[config.mk]
export PLATFORM = asap7
export DESIGN_NAME = proc_controller_p_flat
export DESIGN_NICKNAME = d
export VERILOG_FILES = /design/src/rtl/proc_controller_p_if.sv /design/src/rtl/proc_controller_p.sv /design/src/flat_wrapper.sv
export SDC_FILE = /design/constraint.sdc
export NUM_CORES = 1
export LEC_CHECK = 0
export BUFFER_PORTS_ARGS = -buffer_cell BUFx2_ASAP7_75t_R
export CAP_MARGIN = 10
export CORE_MARGIN = 1.5
export CORE_UTILIZATION = 30
export CORNER = WC
export CTS_BUF_LIST = BUFx4_ASAP7_75t_R
export DETAILED_ROUTE_END_ITERATION = 8
export GPL_ROUTABILITY_DRIVEN = 0
export HOLD_SLACK_MARGIN = 15.0
export PLACE_DENSITY = 0.54
export SLEW_MARGIN = 20
export SYNTH_ARGS = -nofsm -noshare
export SYNTH_HDL_FRONTEND = slang
export SYNTH_SLANG_ARGS = --single-unit
[constraint.sdc]
# times in ps, capacitances in fF
create_clock -name Clk -period 670 [get_ports Clk]
set_input_delay 100.5 -clock Clk [delete_from_list [all_inputs] [get_ports Clk]]
set_output_delay 100.5 -clock Clk [all_outputs]
set_load 0.5 [all_outputs]
[src/rtl/proc_controller_p_if.sv]
`default_nettype none
// +----------------------------------------------------------------------------+
// | Module   : proc_controller_p_if                                            |
// | Brief    : Bus bundle between the multicycle controller and its datapath.  |
// | Revision : 1.0                                                             |
// +----------------------------------------------------------------------------+
interface proc_controller_p_if #(
    parameter int IW    = 16,
    parameter int PC_W  = 7,
    parameter int RF_AW = 4,
    parameter int D_AW  = 8,
    parameter int CNT_W = 16
);
    logic              IM_req;
    logic [PC_W-1:0]   IM_addr;
    logic              IM_valid;
    logic [IW-1:0]     IM_rdata;
    logic              Ra_zero;
    logic [D_AW-1:0]   D_addr;
    logic              D_wr;
    logic [1:0]        RF_s;
    logic [D_AW-1:0]   Const_out;
    logic [RF_AW-1:0]  RF_W_addr;
    logic              RF_W_en;
    logic [RF_AW-1:0]  RF_Ra_addr;
    logic [RF_AW-1:0]  RF_Rb_addr;
    logic [2:0]        ALU_s0;
    logic [PC_W-1:0]   PC_out;
    logic [IW-1:0]     IR_out;
    logic [3:0]        State;
    logic [3:0]        NextState;
    logic              Halted;
    logic              Illegal;
    logic [CNT_W-1:0]  Retired;

    modport master (
        output IM_req, IM_addr, D_addr, D_wr, RF_s, Const_out, RF_W_addr, RF_W_en,
               RF_Ra_addr, RF_Rb_addr, ALU_s0, PC_out, IR_out, State, NextState,
               Halted, Illegal, Retired,
        input  IM_valid, IM_rdata, Ra_zero
    );

    modport slave (
        input  IM_req, IM_addr, D_addr, D_wr, RF_s, Const_out, RF_W_addr, RF_W_en,
               RF_Ra_addr, RF_Rb_addr, ALU_s0, PC_out, IR_out, State, NextState,
               Halted, Illegal, Retired,
        output IM_valid, IM_rdata, Ra_zero
    );
endinterface
`default_nettype wire

[src/rtl/proc_controller_p.sv]
`default_nettype none
// +----------------------------------------------------------------------------+
// | Module   : proc_controller_p                                               |
// | Brief    : Multicycle processor control FSM with wait-state tolerant fetch, |
// |            LOADC/JPZ support, illegal-opcode flag and retired counter.     |
// | Revision : 1.0                                                             |
// +----------------------------------------------------------------------------+
module proc_controller_p #(
    parameter int IW    = 16,
    parameter int PC_W  = 7,
    parameter int RF_AW = 4,
    parameter int D_AW  = 8,
    parameter int CNT_W = 16
) (
    input  logic                 Clk,
    input  logic                 Reset,
    proc_controller_p_if.master  bus
);

    typedef enum logic [3:0] {
        S_INIT   = 4'd0,
        S_FETCH  = 4'd1,
        S_DECODE = 4'd2,
        S_LOAD_A = 4'd3,
        S_LOAD_B = 4'd4,
        S_STORE  = 4'd5,
        S_ADD    = 4'd6,
        S_SUB    = 4'd7,
        S_HALT   = 4'd8,
        S_LOADC  = 4'd9,
        S_JPZ    = 4'd10
    } state_t;

    localparam logic [3:0] c_OP_STORE = 4'd1;
    localparam logic [3:0] c_OP_LOAD  = 4'd2;
    localparam logic [3:0] c_OP_ADD   = 4'd3;
    localparam logic [3:0] c_OP_SUB   = 4'd4;
    localparam logic [3:0] c_OP_HALT  = 4'd5;
    localparam logic [3:0] c_OP_LOADC = 4'd6;
    localparam logic [3:0] c_OP_JPZ   = 4'd7;

    state_t             state_q, state_d;
    logic [PC_W-1:0]    pc_q, pc_d;
    logic [IW-1:0]      ir_q, ir_d;
    logic [CNT_W-1:0]   retired_q, retired_d;

    logic [3:0]         w_opcode;
    logic [RF_AW-1:0]   w_fld_w;
    logic [RF_AW-1:0]   w_fld_rb;
    logic [RF_AW-1:0]   w_fld_ra_alu;
    logic [D_AW-1:0]    w_fld_d_ld;
    logic [RF_AW-1:0]   w_fld_ra_st;
    logic [D_AW-1:0]    w_fld_d_st;
    logic [PC_W-1:0]    w_jump_target;

    // Two instruction layouts overlap: ALU/LOAD style (W low) and STORE/JPZ style (D low).
    assign w_opcode      = ir_q[IW-1:IW-4];
    assign w_fld_w       = ir_q[RF_AW-1:0];
    assign w_fld_rb      = ir_q[2*RF_AW-1:RF_AW];
    assign w_fld_ra_alu  = ir_q[3*RF_AW-1:2*RF_AW];
    assign w_fld_d_ld    = ir_q[RF_AW+D_AW-1:RF_AW];
    assign w_fld_ra_st   = ir_q[D_AW+RF_AW-1:D_AW];
    assign w_fld_d_st    = ir_q[D_AW-1:0];
    assign w_jump_target = ir_q[PC_W-1:0];

    assign bus.IM_addr   = pc_q;
    assign bus.PC_out    = pc_q;
    assign bus.IR_out    = ir_q;
    assign bus.State     = state_q;
    assign bus.NextState = state_d;
    assign bus.Retired   = retired_q;

    always_ff @(posedge Clk or posedge Reset) begin
        if (Reset) begin
            state_q   <= S_INIT;
            pc_q      <= '0;
            ir_q      <= '0;
            retired_q <= '0;
        end else begin
            state_q   <= state_d;
            pc_q      <= pc_d;
            ir_q      <= ir_d;
            retired_q <= retired_d;
        end
    end

    always_comb begin
        state_d        = state_q;
        pc_d           = pc_q;
        ir_d           = ir_q;
        retired_d      = retired_q;
        bus.IM_req     = 1'b0;
        bus.D_addr     = '0;
        bus.D_wr       = 1'b0;
        bus.RF_s       = 2'd0;
        bus.Const_out  = '0;
        bus.RF_W_addr  = '0;
        bus.RF_W_en    = 1'b0;
        bus.RF_Ra_addr = '0;
        bus.RF_Rb_addr = '0;
        bus.ALU_s0     = 3'd0;
        bus.Halted     = 1'b0;
        bus.Illegal    = 1'b0;

        case (state_q)
            S_INIT: state_d = S_FETCH;
            S_FETCH: begin
                bus.IM_req = 1'b1;
                if (bus.IM_valid) begin
                    ir_d    = bus.IM_rdata;
                    pc_d    = pc_q + PC_W'(1);
                    state_d = S_DECODE;
                end
            end
            S_DECODE: begin
                bus.Illegal = w_opcode[3];
                case (w_opcode)
                    c_OP_STORE: state_d = S_STORE;
                    c_OP_LOAD:  state_d = S_LOAD_A;
                    c_OP_ADD:   state_d = S_ADD;
                    c_OP_SUB:   state_d = S_SUB;
                    c_OP_HALT:  state_d = S_HALT;
                    c_OP_LOADC: state_d = S_LOADC;
                    c_OP_JPZ:   state_d = S_JPZ;
                    default: begin
                        // NOOP and illegal opcodes retire straight from decode
                        state_d   = S_FETCH;
                        retired_d = retired_q + CNT_W'(1);
                    end
                endcase
            end
            S_LOAD_A: begin
                bus.D_addr    = w_fld_d_ld;
                bus.RF_s      = 2'd1;
                bus.RF_W_addr = w_fld_w;
                state_d       = S_LOAD_B;
            end
            S_LOAD_B: begin
                bus.D_addr    = w_fld_d_ld;
                bus.RF_s      = 2'd1;
                bus.RF_W_addr = w_fld_w;
                bus.RF_W_en   = 1'b1;
                state_d       = S_FETCH;
                retired_d     = retired_q + CNT_W'(1);
            end
            S_STORE: begin
                bus.RF_Ra_addr = w_fld_ra_st;
                bus.D_addr     = w_fld_d_st;
                bus.D_wr       = 1'b1;
                state_d        = S_FETCH;
                retired_d      = retired_q + CNT_W'(1);
            end
            S_ADD, S_SUB: begin
                bus.RF_Ra_addr = w_fld_ra_alu;
                bus.RF_Rb_addr = w_fld_rb;
                bus.RF_W_addr  = w_fld_w;
                bus.ALU_s0     = (state_q == S_ADD) ? 3'd1 : 3'd2;
                bus.RF_W_en    = 1'b1;
                state_d        = S_FETCH;
                retired_d      = retired_q + CNT_W'(1);
            end
            S_LOADC: begin
                bus.RF_s      = 2'd2;
                bus.Const_out = w_fld_d_ld;
                bus.RF_W_addr = w_fld_w;
                bus.RF_W_en   = 1'b1;
                state_d       = S_FETCH;
                retired_d     = retired_q + CNT_W'(1);
            end
            S_JPZ: begin
                bus.RF_Ra_addr = w_fld_ra_st;
                if (bus.Ra_zero) begin
                    pc_d = w_jump_target;
                end
                state_d   = S_FETCH;
                retired_d = retired_q + CNT_W'(1);
            end
            S_HALT: bus.Halted = 1'b1;
            default: state_d = S_INIT;
        endcase
    end

endmodule
`default_nettype wire

[src/flat_wrapper.sv]
// flat-port wrapper written by rule: the top's interface ports become plain ports
module proc_controller_p_flat 
#(
    parameter int IW    = 16,
    parameter int PC_W  = 7,
    parameter int RF_AW = 4,
    parameter int D_AW  = 8,
    parameter int CNT_W = 16
)
  (Clk, Reset, bus_IM_req, bus_IM_addr, bus_D_addr, bus_D_wr, bus_RF_s, bus_Const_out, bus_RF_W_addr, bus_RF_W_en, bus_RF_Ra_addr, bus_RF_Rb_addr, bus_ALU_s0, bus_PC_out, bus_IR_out, bus_State, bus_NextState, bus_Halted, bus_Illegal, bus_Retired, bus_IM_valid, bus_IM_rdata, bus_Ra_zero);
  proc_controller_p_if #(.IW(IW), .PC_W(PC_W), .RF_AW(RF_AW), .D_AW(D_AW), .CNT_W(CNT_W)) bus_i ();
  input  logic Clk;
  input  logic Reset;
  output wire logic [$bits(bus_i.IM_req)-1:0] bus_IM_req;
  output wire logic [$bits(bus_i.IM_addr)-1:0] bus_IM_addr;
  output wire logic [$bits(bus_i.D_addr)-1:0] bus_D_addr;
  output wire logic [$bits(bus_i.D_wr)-1:0] bus_D_wr;
  output wire logic [$bits(bus_i.RF_s)-1:0] bus_RF_s;
  output wire logic [$bits(bus_i.Const_out)-1:0] bus_Const_out;
  output wire logic [$bits(bus_i.RF_W_addr)-1:0] bus_RF_W_addr;
  output wire logic [$bits(bus_i.RF_W_en)-1:0] bus_RF_W_en;
  output wire logic [$bits(bus_i.RF_Ra_addr)-1:0] bus_RF_Ra_addr;
  output wire logic [$bits(bus_i.RF_Rb_addr)-1:0] bus_RF_Rb_addr;
  output wire logic [$bits(bus_i.ALU_s0)-1:0] bus_ALU_s0;
  output wire logic [$bits(bus_i.PC_out)-1:0] bus_PC_out;
  output wire logic [$bits(bus_i.IR_out)-1:0] bus_IR_out;
  output wire logic [$bits(bus_i.State)-1:0] bus_State;
  output wire logic [$bits(bus_i.NextState)-1:0] bus_NextState;
  output wire logic [$bits(bus_i.Halted)-1:0] bus_Halted;
  output wire logic [$bits(bus_i.Illegal)-1:0] bus_Illegal;
  output wire logic [$bits(bus_i.Retired)-1:0] bus_Retired;
  input wire logic [$bits(bus_i.IM_valid)-1:0] bus_IM_valid;
  input wire logic [$bits(bus_i.IM_rdata)-1:0] bus_IM_rdata;
  input wire logic [$bits(bus_i.Ra_zero)-1:0] bus_Ra_zero;
  assign bus_IM_req = bus_i.IM_req;
  assign bus_IM_addr = bus_i.IM_addr;
  assign bus_D_addr = bus_i.D_addr;
  assign bus_D_wr = bus_i.D_wr;
  assign bus_RF_s = bus_i.RF_s;
  assign bus_Const_out = bus_i.Const_out;
  assign bus_RF_W_addr = bus_i.RF_W_addr;
  assign bus_RF_W_en = bus_i.RF_W_en;
  assign bus_RF_Ra_addr = bus_i.RF_Ra_addr;
  assign bus_RF_Rb_addr = bus_i.RF_Rb_addr;
  assign bus_ALU_s0 = bus_i.ALU_s0;
  assign bus_PC_out = bus_i.PC_out;
  assign bus_IR_out = bus_i.IR_out;
  assign bus_State = bus_i.State;
  assign bus_NextState = bus_i.NextState;
  assign bus_Halted = bus_i.Halted;
  assign bus_Illegal = bus_i.Illegal;
  assign bus_Retired = bus_i.Retired;
  assign bus_i.IM_valid = bus_IM_valid;
  assign bus_i.IM_rdata = bus_IM_rdata;
  assign bus_i.Ra_zero = bus_Ra_zero;
  proc_controller_p #(.IW(IW), .PC_W(PC_W), .RF_AW(RF_AW), .D_AW(D_AW), .CNT_W(CNT_W)) u_core (.Clk(Clk), .Reset(Reset), .bus(bus_i));
endmodule
==> run summary, run 1 <==
Worst EP arrival - 533 ps
Share of cells above drive strength 1 - 39.5%
Clock Power Share - 10.0%
Flop pwr share - 35.3%
First-pass GRT wire length - 1520 µm
Final Non-Filler Cells - 505
Switching share of power - 41.3%
Worst Hold Path Cells - 2
Congestion Overflow GR - 0
Fin crit share - 94.6%
IO Pins - 112
Nets - 444
First DRT Iteration DRCs - 57
Seq/Total Area, Yosys - 43.5%
Clock Latency Late Sink - 84 ps
Hold-fix buffers, CTS - 0
# rows - 40
Total power - 330 µW
# Post-CTS Setup Buffers - 0
Max-Cap Viols - 0
FF+latch count, synth - 43
Design Area, Final - 49.0 µm²
CTS tree - done
Final Util - 40.8%
Setup WS post-layout - 36.4 ps
GRT Total Usage - 6.07%
Clock sink count - 43
Global Route M2 Usage - 12.9%
Rel. slew slack - 31.5%
Max Buffers Root-to-Sink - 2
Fmax - 1580 MHz
Fillers - 658
GR Util M4 - 2.38%
Ys Warns - 1
Die area - 201 µm²
Int Pwr - 193 µW
Area Overhead vs Synth - 30.8%
Pre-CTS setup slack - 135 ps
Clock-pin slew on the worst setup and hold paths - 40 ps
Unique masters post-synth - 28
CP Capture Type - output port
Vias after detailed routing - 3098
Residual antenna-violating net count after detailed routing - 0
Largest net degree at the start of global routing - 29
RSZ-0062 raised after global routing - false
Residual DRC - 0
Outcome - complete, no violations
Cell Area, Placed - 48.3 µm²
CTS Buf Count - 5
Final hold viol count - 0
Pins Over Slew Limit - 0
Htree depth - 2
Critical path peak fanout - 12
Setup violators final - 0
Cells after Synth - 285
Root buffer cell - BUFx4
Min Tclk post-route - 634 ps
Syn avg cell area - 0.132 µm²
Routed len/inst - 2.03 µm
PortBufs - 110
Total negative slack - 0 ps
Required @ worst endpoint - 570 ps
M3 Use GR - 12.2%
DR vias/cell - 6.13
Least-Margin Pin Slew - 219 ps
VDD IR max - 2920 µV
Antenna Diode Count - 0
Initial Utilization - 31.2%
Final wirelength - 1020 µm
Core box area - 120 µm²
HP Class - input port to flop
Initial DRT Pass Iterations - 4
Synthesized area - 37.5 µm²
Post-cts resize count - 0
Setup Skew - 5.52 ps
NetSw - 136 µW
DP Cell Count - 497
Pwr dens - 6720 nW/µm²
Leakage - 520 nW
GRT busiest layer - M2
Crit start category - flop
FF-to-FF path depth - 5
Crit path kind - flop to output port
Vias in the first global route - 2780
Combinational share of power - 54.7%
Die Height - 14.2 µm
Final HPWL DP - 833 µm
Chip width - 14.2 µm
Fin Hold WS - 45.4 ps
state kept, by name, indices dropped and copies added, names as in the netlist:
signal and count:
u_core.bus.IM_addr 7, u_core.bus.Retired 16, u_core.bus.State 4, u_core.bus.IR_out 16
power groups by stage:
stage	Sequential, mW	Clock, mW	Combinational (mW)
floorplan	0.110	0	0.130
global placement	0.118	0	0.182
detailed placement	0.118	0	0.183
CTS	0.116	0.0342	0.183
global route	0.119	0.0356	0.193
finish	0.116	0.0329	0.180
metal layers:
metal / part of all wire, % / wire length (µm)
M7: 0 / 0
M6: 0 / 0
M5: 6.4 / 66
M4: 7.3 / 75
M3: 48 / 495
M2: 38 / 386
synthesized netlist by cell type:
cell type,instances,area [µm²]
TIEHIx1,1,0.0437
TIELOx1,1,0.0437
NAND2x1,22,1.92
AOI221x1,1,0.204
OR3x1,18,1.57
DFFASRHQNx1,43,16.3
XNOR2x2,10,1.60
AO21x1,10,0.875
AND2x2,7,0.612
INVx1,51,2.23
XNOR2x1,2,0.350
AO22x1,10,1.31
AND5x1,1,0.117
AOI21x1,2,0.233
OAI21x1,4,0.467
OR2x2,3,0.262
AND4x1,3,0.306
AND3x1,4,0.350
OR5x1,5,0.583
OR4x1,7,0.714
OA211x2,4,0.467
AOI211x1,1,0.175
BUFx2,24,1.75
AO32x1,2,0.233
AO33x2,1,0.146
AO221x1,2,0.292
NOR2x1,26,2.27
OA21x2,20,2.04
worst paths after layout:
kind | from | to | slack [ps]
max in group asynchronous | Reset | u_core.bus.Retired[2]$_DFFE_PP0P_ | 455
hold / removal | bus_IM_rdata[4] | u_core.bus.IR_out[4]$_DFFE_PP0P_ | 45
setup / recovery | u_core.bus.State[0]$_DFF_PP0_ | bus_D_addr[7] | 36
hold reg to reg | u_core.bus.IM_addr[3]$_DFFE_PP0P_ | u_core.bus.IM_addr[3]$_DFFE_PP0P_ | 100
setup reg to reg | u_core.bus.State[0]$_DFF_PP0_ | u_core.bus.Retired[10]$_DFFE_PP0P_ | 135
min in group asynchronous | Reset | u_core.bus.IR_out[7]$_DFFE_PP0P_ | 58
layout by cell type, fill, tap and decap left out, drive strengths merged:
cell,instances
AND2,7
AND3,4
AND4,3
AND5,1
AO21,10
AO22,10
AO221,2
AO32,2
AO33,1
AOI21,2
AOI211,1
AOI221,1
BUF,119
DFFASRHQN,43
INV,54
NAND2,22
NOR2,26
OA21,20
OA211,4
OAI21,4
OR2,3
OR3,18
OR4,7
OR5,5
TIEHI,43
TIELO,1
XNOR2,12
cell type report:
type	count	area [µm²]	area share, %
inverters	51	2.25	4.58
clock inverters	3	0.233	0.476
clock buffers	5	0.510	1.04
multi-input cells	165	17.1	34.9
tie cells	44	1.92	3.93
flip-flops and latches	43	16.3	33.3
well taps	80	2.33	4.76
repair buffers	114	8.35	17.0
worst max-delay path, cell delays in order (launching register included):
cell	delay, ps
DFFASRHQNx1	150
INVx1	81
OR3x1	58
AO21x1	39
INVx1	43
AO22x1	47
BUFx2	29
cells by family after synthesis:
kind of cell	synth area share, %
xor gates and xnor gates	5.21
AOI/OAI and AO/OA	17.2
buffers and inverters	10.6
and+or+nand+nor	23.3
DFF	43.5
other	0.233
Power figures use the tool's default switching activity.
==> run 2: changes to the inputs <==
--- a/config.mk
+++ b/config.mk
@@ -5,6 +5,7 @@
 export SDC_FILE = /design/constraint.sdc
 export NUM_CORES = 1
 export LEC_CHECK = 0
+export ABC_AREA = 1
 export BUFFER_PORTS_ARGS = -buffer_cell BUFx2_ASAP7_75t_R
 export CAP_MARGIN = 10
 export CORE_MARGIN = 1.5
@@ -14,7 +15,7 @@
 export DETAILED_ROUTE_END_ITERATION = 8
 export GPL_ROUTABILITY_DRIVEN = 0
 export HOLD_SLACK_MARGIN = 15.0
-export PLACE_DENSITY = 0.54
+export PLACE_DENSITY = 0.53
 export SLEW_MARGIN = 20
 export SYNTH_ARGS = -nofsm -noshare
 export SYNTH_HDL_FRONTEND = slang
==> run summary, run 2 <==
Post-synth top area share - 36.8%
Pwr dens - 5760 nW/µm²
Critical Path Most Common Cell - INVx1
Root buffer cell - BUFx4
Ys async rst share - 100%
Post-synth top cells - 48 x INVx1, 43 x DFFASRHQNx1, 41 x NOR2x1
Post-cts resize count - 0
Simple-gate share of the synthesized area - 25.7%
Synth top area cells - DFFASRHQNx1 37%, OAI21x1 9.2%, NOR2x1 8.1%
CP peak stage delay - 122 ps
Ys Warns - 1
Synthesized area - 44.3 µm²
Congestion Overflow GR - 0
Post-synthesis compound-gate area fraction - 21.7%
DP Cell Count - 563
RSZ-0062 raised after global routing - false
HP Class - input port to async pin
First DRT Iteration DRCs - 81
Final Util - 39.0%
CTS Buf Count - 5
Setup Skew - 5.93 ps
# Post-CTS Setup Buffers - 0
Share of cells above drive strength 1 - 37.1%
Die area - 229 µm²
Area Overhead vs Synth - 26.6%
Syn avg cell area - 0.132 µm²
Required @ worst endpoint - 570 ps
Final Non-Filler Cells - 571
Die Height - 15.1 µm
VDD IR max - 1180 µV
Adder-Cell Fraction of Synth Area - 0%
XOR/XNOR Fraction of Synth Area - 5.83%
Fin crit share - 89.7%
# rows - 44
Nets - 502
Fmax - 1660 MHz
Initial Utilization - 30.8%
Largest family of logic cells by synthesized area - simple AND/OR/NAND/NOR gates
Routed len/inst - 1.99 µm
Vias after detailed routing - 3399
M4 WL post-DR - 111 µm
Final wirelength - 1140 µm
First-pass GRT wire length - 1760 µm
Max Buffers Root-to-Sink - 2
Worst EP arrival - 501 ps
Fillers - 758
Core box area - 144 µm²
IO Pins - 112
Clock-pin slew on the worst setup and hold paths - 41 ps
Clock sink count - 43
Area leader, netlist - DFFASRHQNx1
Pins Over Slew Limit - 0
Critical path peak fanout - 10
Commonest non-fill, non-tap cells in the layout - 115 x BUFx2, 47 x INVx1, 43 x DFFASRHQNx1, 43 x TIEHIx1, 41 x NOR2x1
Largest net degree at the start of global routing - 26
CTS tree - done
Residual DRC - 0
GRT Total Usage - 6.03%
FF+latch count, synth - 43
Leakage - 624 nW
Most common cell after layout, fill and taps aside - BUFx2
Crit path kind - flop to output port
Seq/Total Area, Yosys - 36.8%
Delay-heaviest family, CP - buffers and inverters
Fin Hold WS - 39.1 ps
Residual antenna-violating net count after detailed routing - 0
Htree depth - 2
Max-Cap Viols - 0
Hold-fix buffers, CTS - 0
DR vias/cell - 5.95
PortBufs - 110
Least-Margin Pin Slew - 178 ps
Cells along the critical path - NAND2x1, INVx1, AO21x1, INVx1, AOI21x1, BUFx2
Total power - 323 µW
Unique masters post-synth - 33
Initial DRT Pass Iterations - 3
Clock Latency Late Sink - 84 ps
M2 wire length - 469 µm
Dominant synthesized flop cell - DFFASRHQNx1
Chip width - 15.1 µm
Buf/Inv on CP - 3
Setup violators final - 0
Worst path slowest cell - DFFASRHQNx1
Min Tclk post-route - 601 ps
Outcome - complete, no violations
Final HPWL DP - 932 µm
CP Capture Type - output port
Cells after Synth - 336
Total negative slack - 0 ps
Vias in the first global route - 3192
Rel. slew slack - 44.4%
Antenna Diode Count - 0
Wire length on M3 - 505 µm
Final hold viol count - 0
Crit start category - flop
Most common cell in the synthesized netlist - INVx1
run 2: changes by cell type after synthesis, sizes merged, moves of 14 or more:
cell	delta
NOR2	+20
AO21	+17
OAI21	+31
OR3	-17
OA21	-14
XOR2	+15
run 2: path summary, 6_finish.rpt:
path / from / to / slack (ps) / cells after the start
worst min-delay path: Reset / u_core.bus.IM_addr[1]$_DFFE_PP0P_ / 39 / 2
worst max-delay path: u_core.bus.State[3]$_DFF_PP0_ / bus_RF_W_addr[0] / 69 / 6
max in group asynchronous: Reset / u_core.bus.Retired[2]$_DFFE_PP0P_ / 464 / 3
worst max register to register: u_core.bus.State[2]$_DFF_PP0_ / u_core.bus.IM_addr[1]$_DFFE_PP0P_ / 145 / 8
worst min register to register: u_core.bus.IM_addr[3]$_DFFE_PP0P_ / u_core.bus.IM_addr[3]$_DFFE_PP0P_ / 91 / 1
min in group Clk: bus_IM_rdata[5] / u_core.bus.IR_out[5]$_DFFE_PP0P_ / 41 / 2
run 2: through the flow:
step | area, µm² | setup slack (ps)
after floorplan | 46.1 | 207
after global placement | 55.3 | 161
after detailed placement | 55.3 | 150
after CTS | 56.0 | 65.8
after global routing | 56.0 | 44.9
final | 56.0 | 69.0
run 2: final cells by class:
cell class	instances	area [µm²]	share of cell area, %
clock buffer	6	0.612	1.09
clock inverter	2	0.146	0.260
inverter	54	2.55	4.55
multi-input combinational	219	23.5	42.0
sequential	43	16.3	29.1
tap	88	2.57	4.58
tie	44	1.92	3.43
timing repair buffer	115	8.38	15.0
run 2: cells by family after synthesis:
group | after synthesis
xor gates and xnor gates | 16
DFF | 43
and+or+nand+nor | 115
AOI/OAI and AO/OA | 88
buffers and inverters | 72
other | 2
run 2: power breakdown:
group	internal [mW]	total [mW]	switching (mW)
Clock	0.0136	0.0341	0.0205
Sequential	0.0791	0.101	0.0221
Combinational	0.0840	0.187	0.103
run 2: per-layer routing:
metal	vias up	GRT usage (%)	share of wire, %
M1	1304	-	-
M2	1846	13.8	41
M3	197	11.2	44
M4	52	2.58	9.8
M5	0	1.89	4.2
M6	0	0	0
M7	-	0	0
==> run 3: changes to the inputs <==
--- a/config.mk
+++ b/config.mk
@@ -14,6 +14,7 @@
 export CTS_BUF_LIST = BUFx4_ASAP7_75t_R
 export DETAILED_ROUTE_END_ITERATION = 8
 export GPL_ROUTABILITY_DRIVEN = 0
+export GPL_TIMING_DRIVEN = 0
 export HOLD_SLACK_MARGIN = 15.0
 export PLACE_DENSITY = 0.53
 export SLEW_MARGIN = 20
==> run summary, run 3 (synthesis results as in run 2) <==
Outcome - complete, no violations
Delay-heaviest family, CP - buffers and inverters
Hold-fix buffers, CTS - 1
Reg2reg setup slack - 194 ps
Flop pwr share - 30.3%
Pins Over Slew Limit - 0
Clock Latency Late Sink - 84 ps
Required @ worst endpoint - 570 ps
VDD IR max - 1130 µV
Int Pwr - 186 µW
Vias after detailed routing - 3485
Crit path launch - u_core.bus.State[1]$_DFF_PP0_
First-pass GRT wire length - 1780 µm
Setup violators final - 0
Nets - 518
Fillers - 792
Final Util - 40.3%
Area Overhead vs Synth - 30.9%
CTS tree - done
Pre-CTS setup slack - 129 ps
# rows - 44
Setup Skew - 4.79 ps
Antenna Diode Count - 0
Die Height - 15.1 µm
Buf/Inv on CP - 4
CP Capture Type - output port
Final Non-Filler Cells - 586
GRT Total Usage - 6.13%
Crit start category - flop
Core box area - 144 µm²
Total power - 334 µW
Residual antenna-violating net count after detailed routing - 0
Crit path depth - 7
Setup WS post-layout - 39.6 ps
Worst EP arrival - 530 ps
Combinational share of power - 60.4%
Max-Cap Viols - 0
Final hold viol count - 0
Chip width - 15.1 µm
Fmax - 1590 MHz
Residual DRC - 0
Pwr dens - 5760 nW/µm²
Share of cells above drive strength 1 - 39.0%
Congestion Overflow GR - 0
# Post-CTS Setup Buffers - 0
Fin crit share - 94.1%
Clock-pin slew on the worst setup and hold paths - 38 ps
M2 wire length - 499 µm
Worst reg2reg path endpoint - u_core.bus.Retired[4]$_DFFE_PP0P_
Leakage - 669 nW
Crit path kind - flop to output port
Htree depth - 2
Final wirelength - 1160 µm
CTS Buf Count - 5
Clock sink count - 43
Worst path slowest cell - DFFASRHQNx1
Register area - 16.3 µm²
Commonest non-fill, non-tap cells in the layout - 121 x BUFx2, 47 x INVx1, 43 x DFFASRHQNx1, 43 x TIEHIx1, 41 x NOR2x1
RR Startpoint - u_core.bus.State[0]$_DFF_PP0_
Cells along the critical path - INVx2, NOR2x1, AND3x1, BUFx4f, BUFx3, AO21x1, BUFx2
Clock Power Share - 9.3%
PortBufs - 110
Total negative slack - 0 ps
FF-to-FF path depth - 10
Fin Hold WS - 41.3 ps
Die area - 229 µm²
CP peak stage delay - 129 ps
Largest net degree at the start of global routing - 22
Least-Margin Pin Slew - 118 ps
M4 WL post-DR - 97 µm
Final HPWL DP - 955 µm
HP Class - input port to flop
Crit path to - bus_NextState[1]
Most common cell after layout, fill and taps aside - BUFx2
Design Area, Final - 57.9 µm²
IO Pins - 112
Switching share of power - 44.1%
Rel. slew slack - 63.0%
Multi-input gate area - 23.5 µm²
NetSw - 147 µW
First DRT Iteration DRCs - 49
Initial Utilization - 30.8%
Cell Area, Placed - 57.2 µm²
Vias in the first global route - 3273
DP Cell Count - 578
Root buffer cell - BUFx4
DR vias/cell - 5.95
Initial DRT Pass Iterations - 2
Min Tclk post-route - 630 ps
RSZ-0062 raised after global routing - false
Routed len/inst - 1.97 µm
Max Buffers Root-to-Sink - 2
Critical path peak fanout - 10
Wire length on M3 - 506 µm
Post-cts resize count - 0
## run 3: cell types whose count changed in the layout (fill, tap and decap cells not counted), sizes merged
cell,previous run,this run
BUF,121,136
## run 3: power by group through the flow
stage	sequential (mW)	combinational [mW]	clock (mW)
detailed placement	0.103	0.205	0
CTS	0.101	0.206	0.0324
global route	0.103	0.216	0.0339
finish	0.101	0.202	0.0309
floorplan	0.100	0.143	0
global placement	0.103	0.203	0
## run 3: per-layer routing
metal | vias up | share of wire, % | global-route usage (%)
M1 | 1336 | - | -
M2 | 1916 | 43 | 14.4
M3 | 181 | 44 | 11.2
M4 | 52 | 8.4 | 2.18
M5 | 0 | 4.5 | 2.30
M6 | 0 | 0 | 0
M7 | - | 0 | 0
## run 3: how the worst min path moves through the flow
stage | start | endpoint | cells after the start | slack, ps
finish | bus_IM_rdata[12] | u_core.bus.IR_out[12]$_DFFE_PP0P_ | 2 | 41
global route | bus_IM_rdata[12] | u_core.bus.IR_out[12]$_DFFE_PP0P_ | 2 | 35
CTS | bus_IM_rdata[12] | u_core.bus.IR_out[12]$_DFFE_PP0P_ | 2 | 38
detailed placement | u_core.bus.IM_addr[3]$_DFFE_PP0P_ | u_core.bus.IM_addr[3]$_DFFE_PP0P_ | 1 | 90
global placement | u_core.bus.IM_addr[3]$_DFFE_PP0P_ | u_core.bus.IM_addr[3]$_DFFE_PP0P_ | 1 | 89
floorplan | u_core.bus.IM_addr[3]$_DFFE_PP0P_ | u_core.bus.IM_addr[3]$_DFFE_PP0P_ | 1 | 86
## run 3: cell type report
class	count	share of cell area [%]
clock buffer	5	0.881
buffer	18	3.07
tie	44	3.32
multi-input combinational	219	40.6
clock inverter	2	0.201
timing repair buffer	113	14.9
tap	88	4.43
sequential	43	28.1
inverter	54	4.43
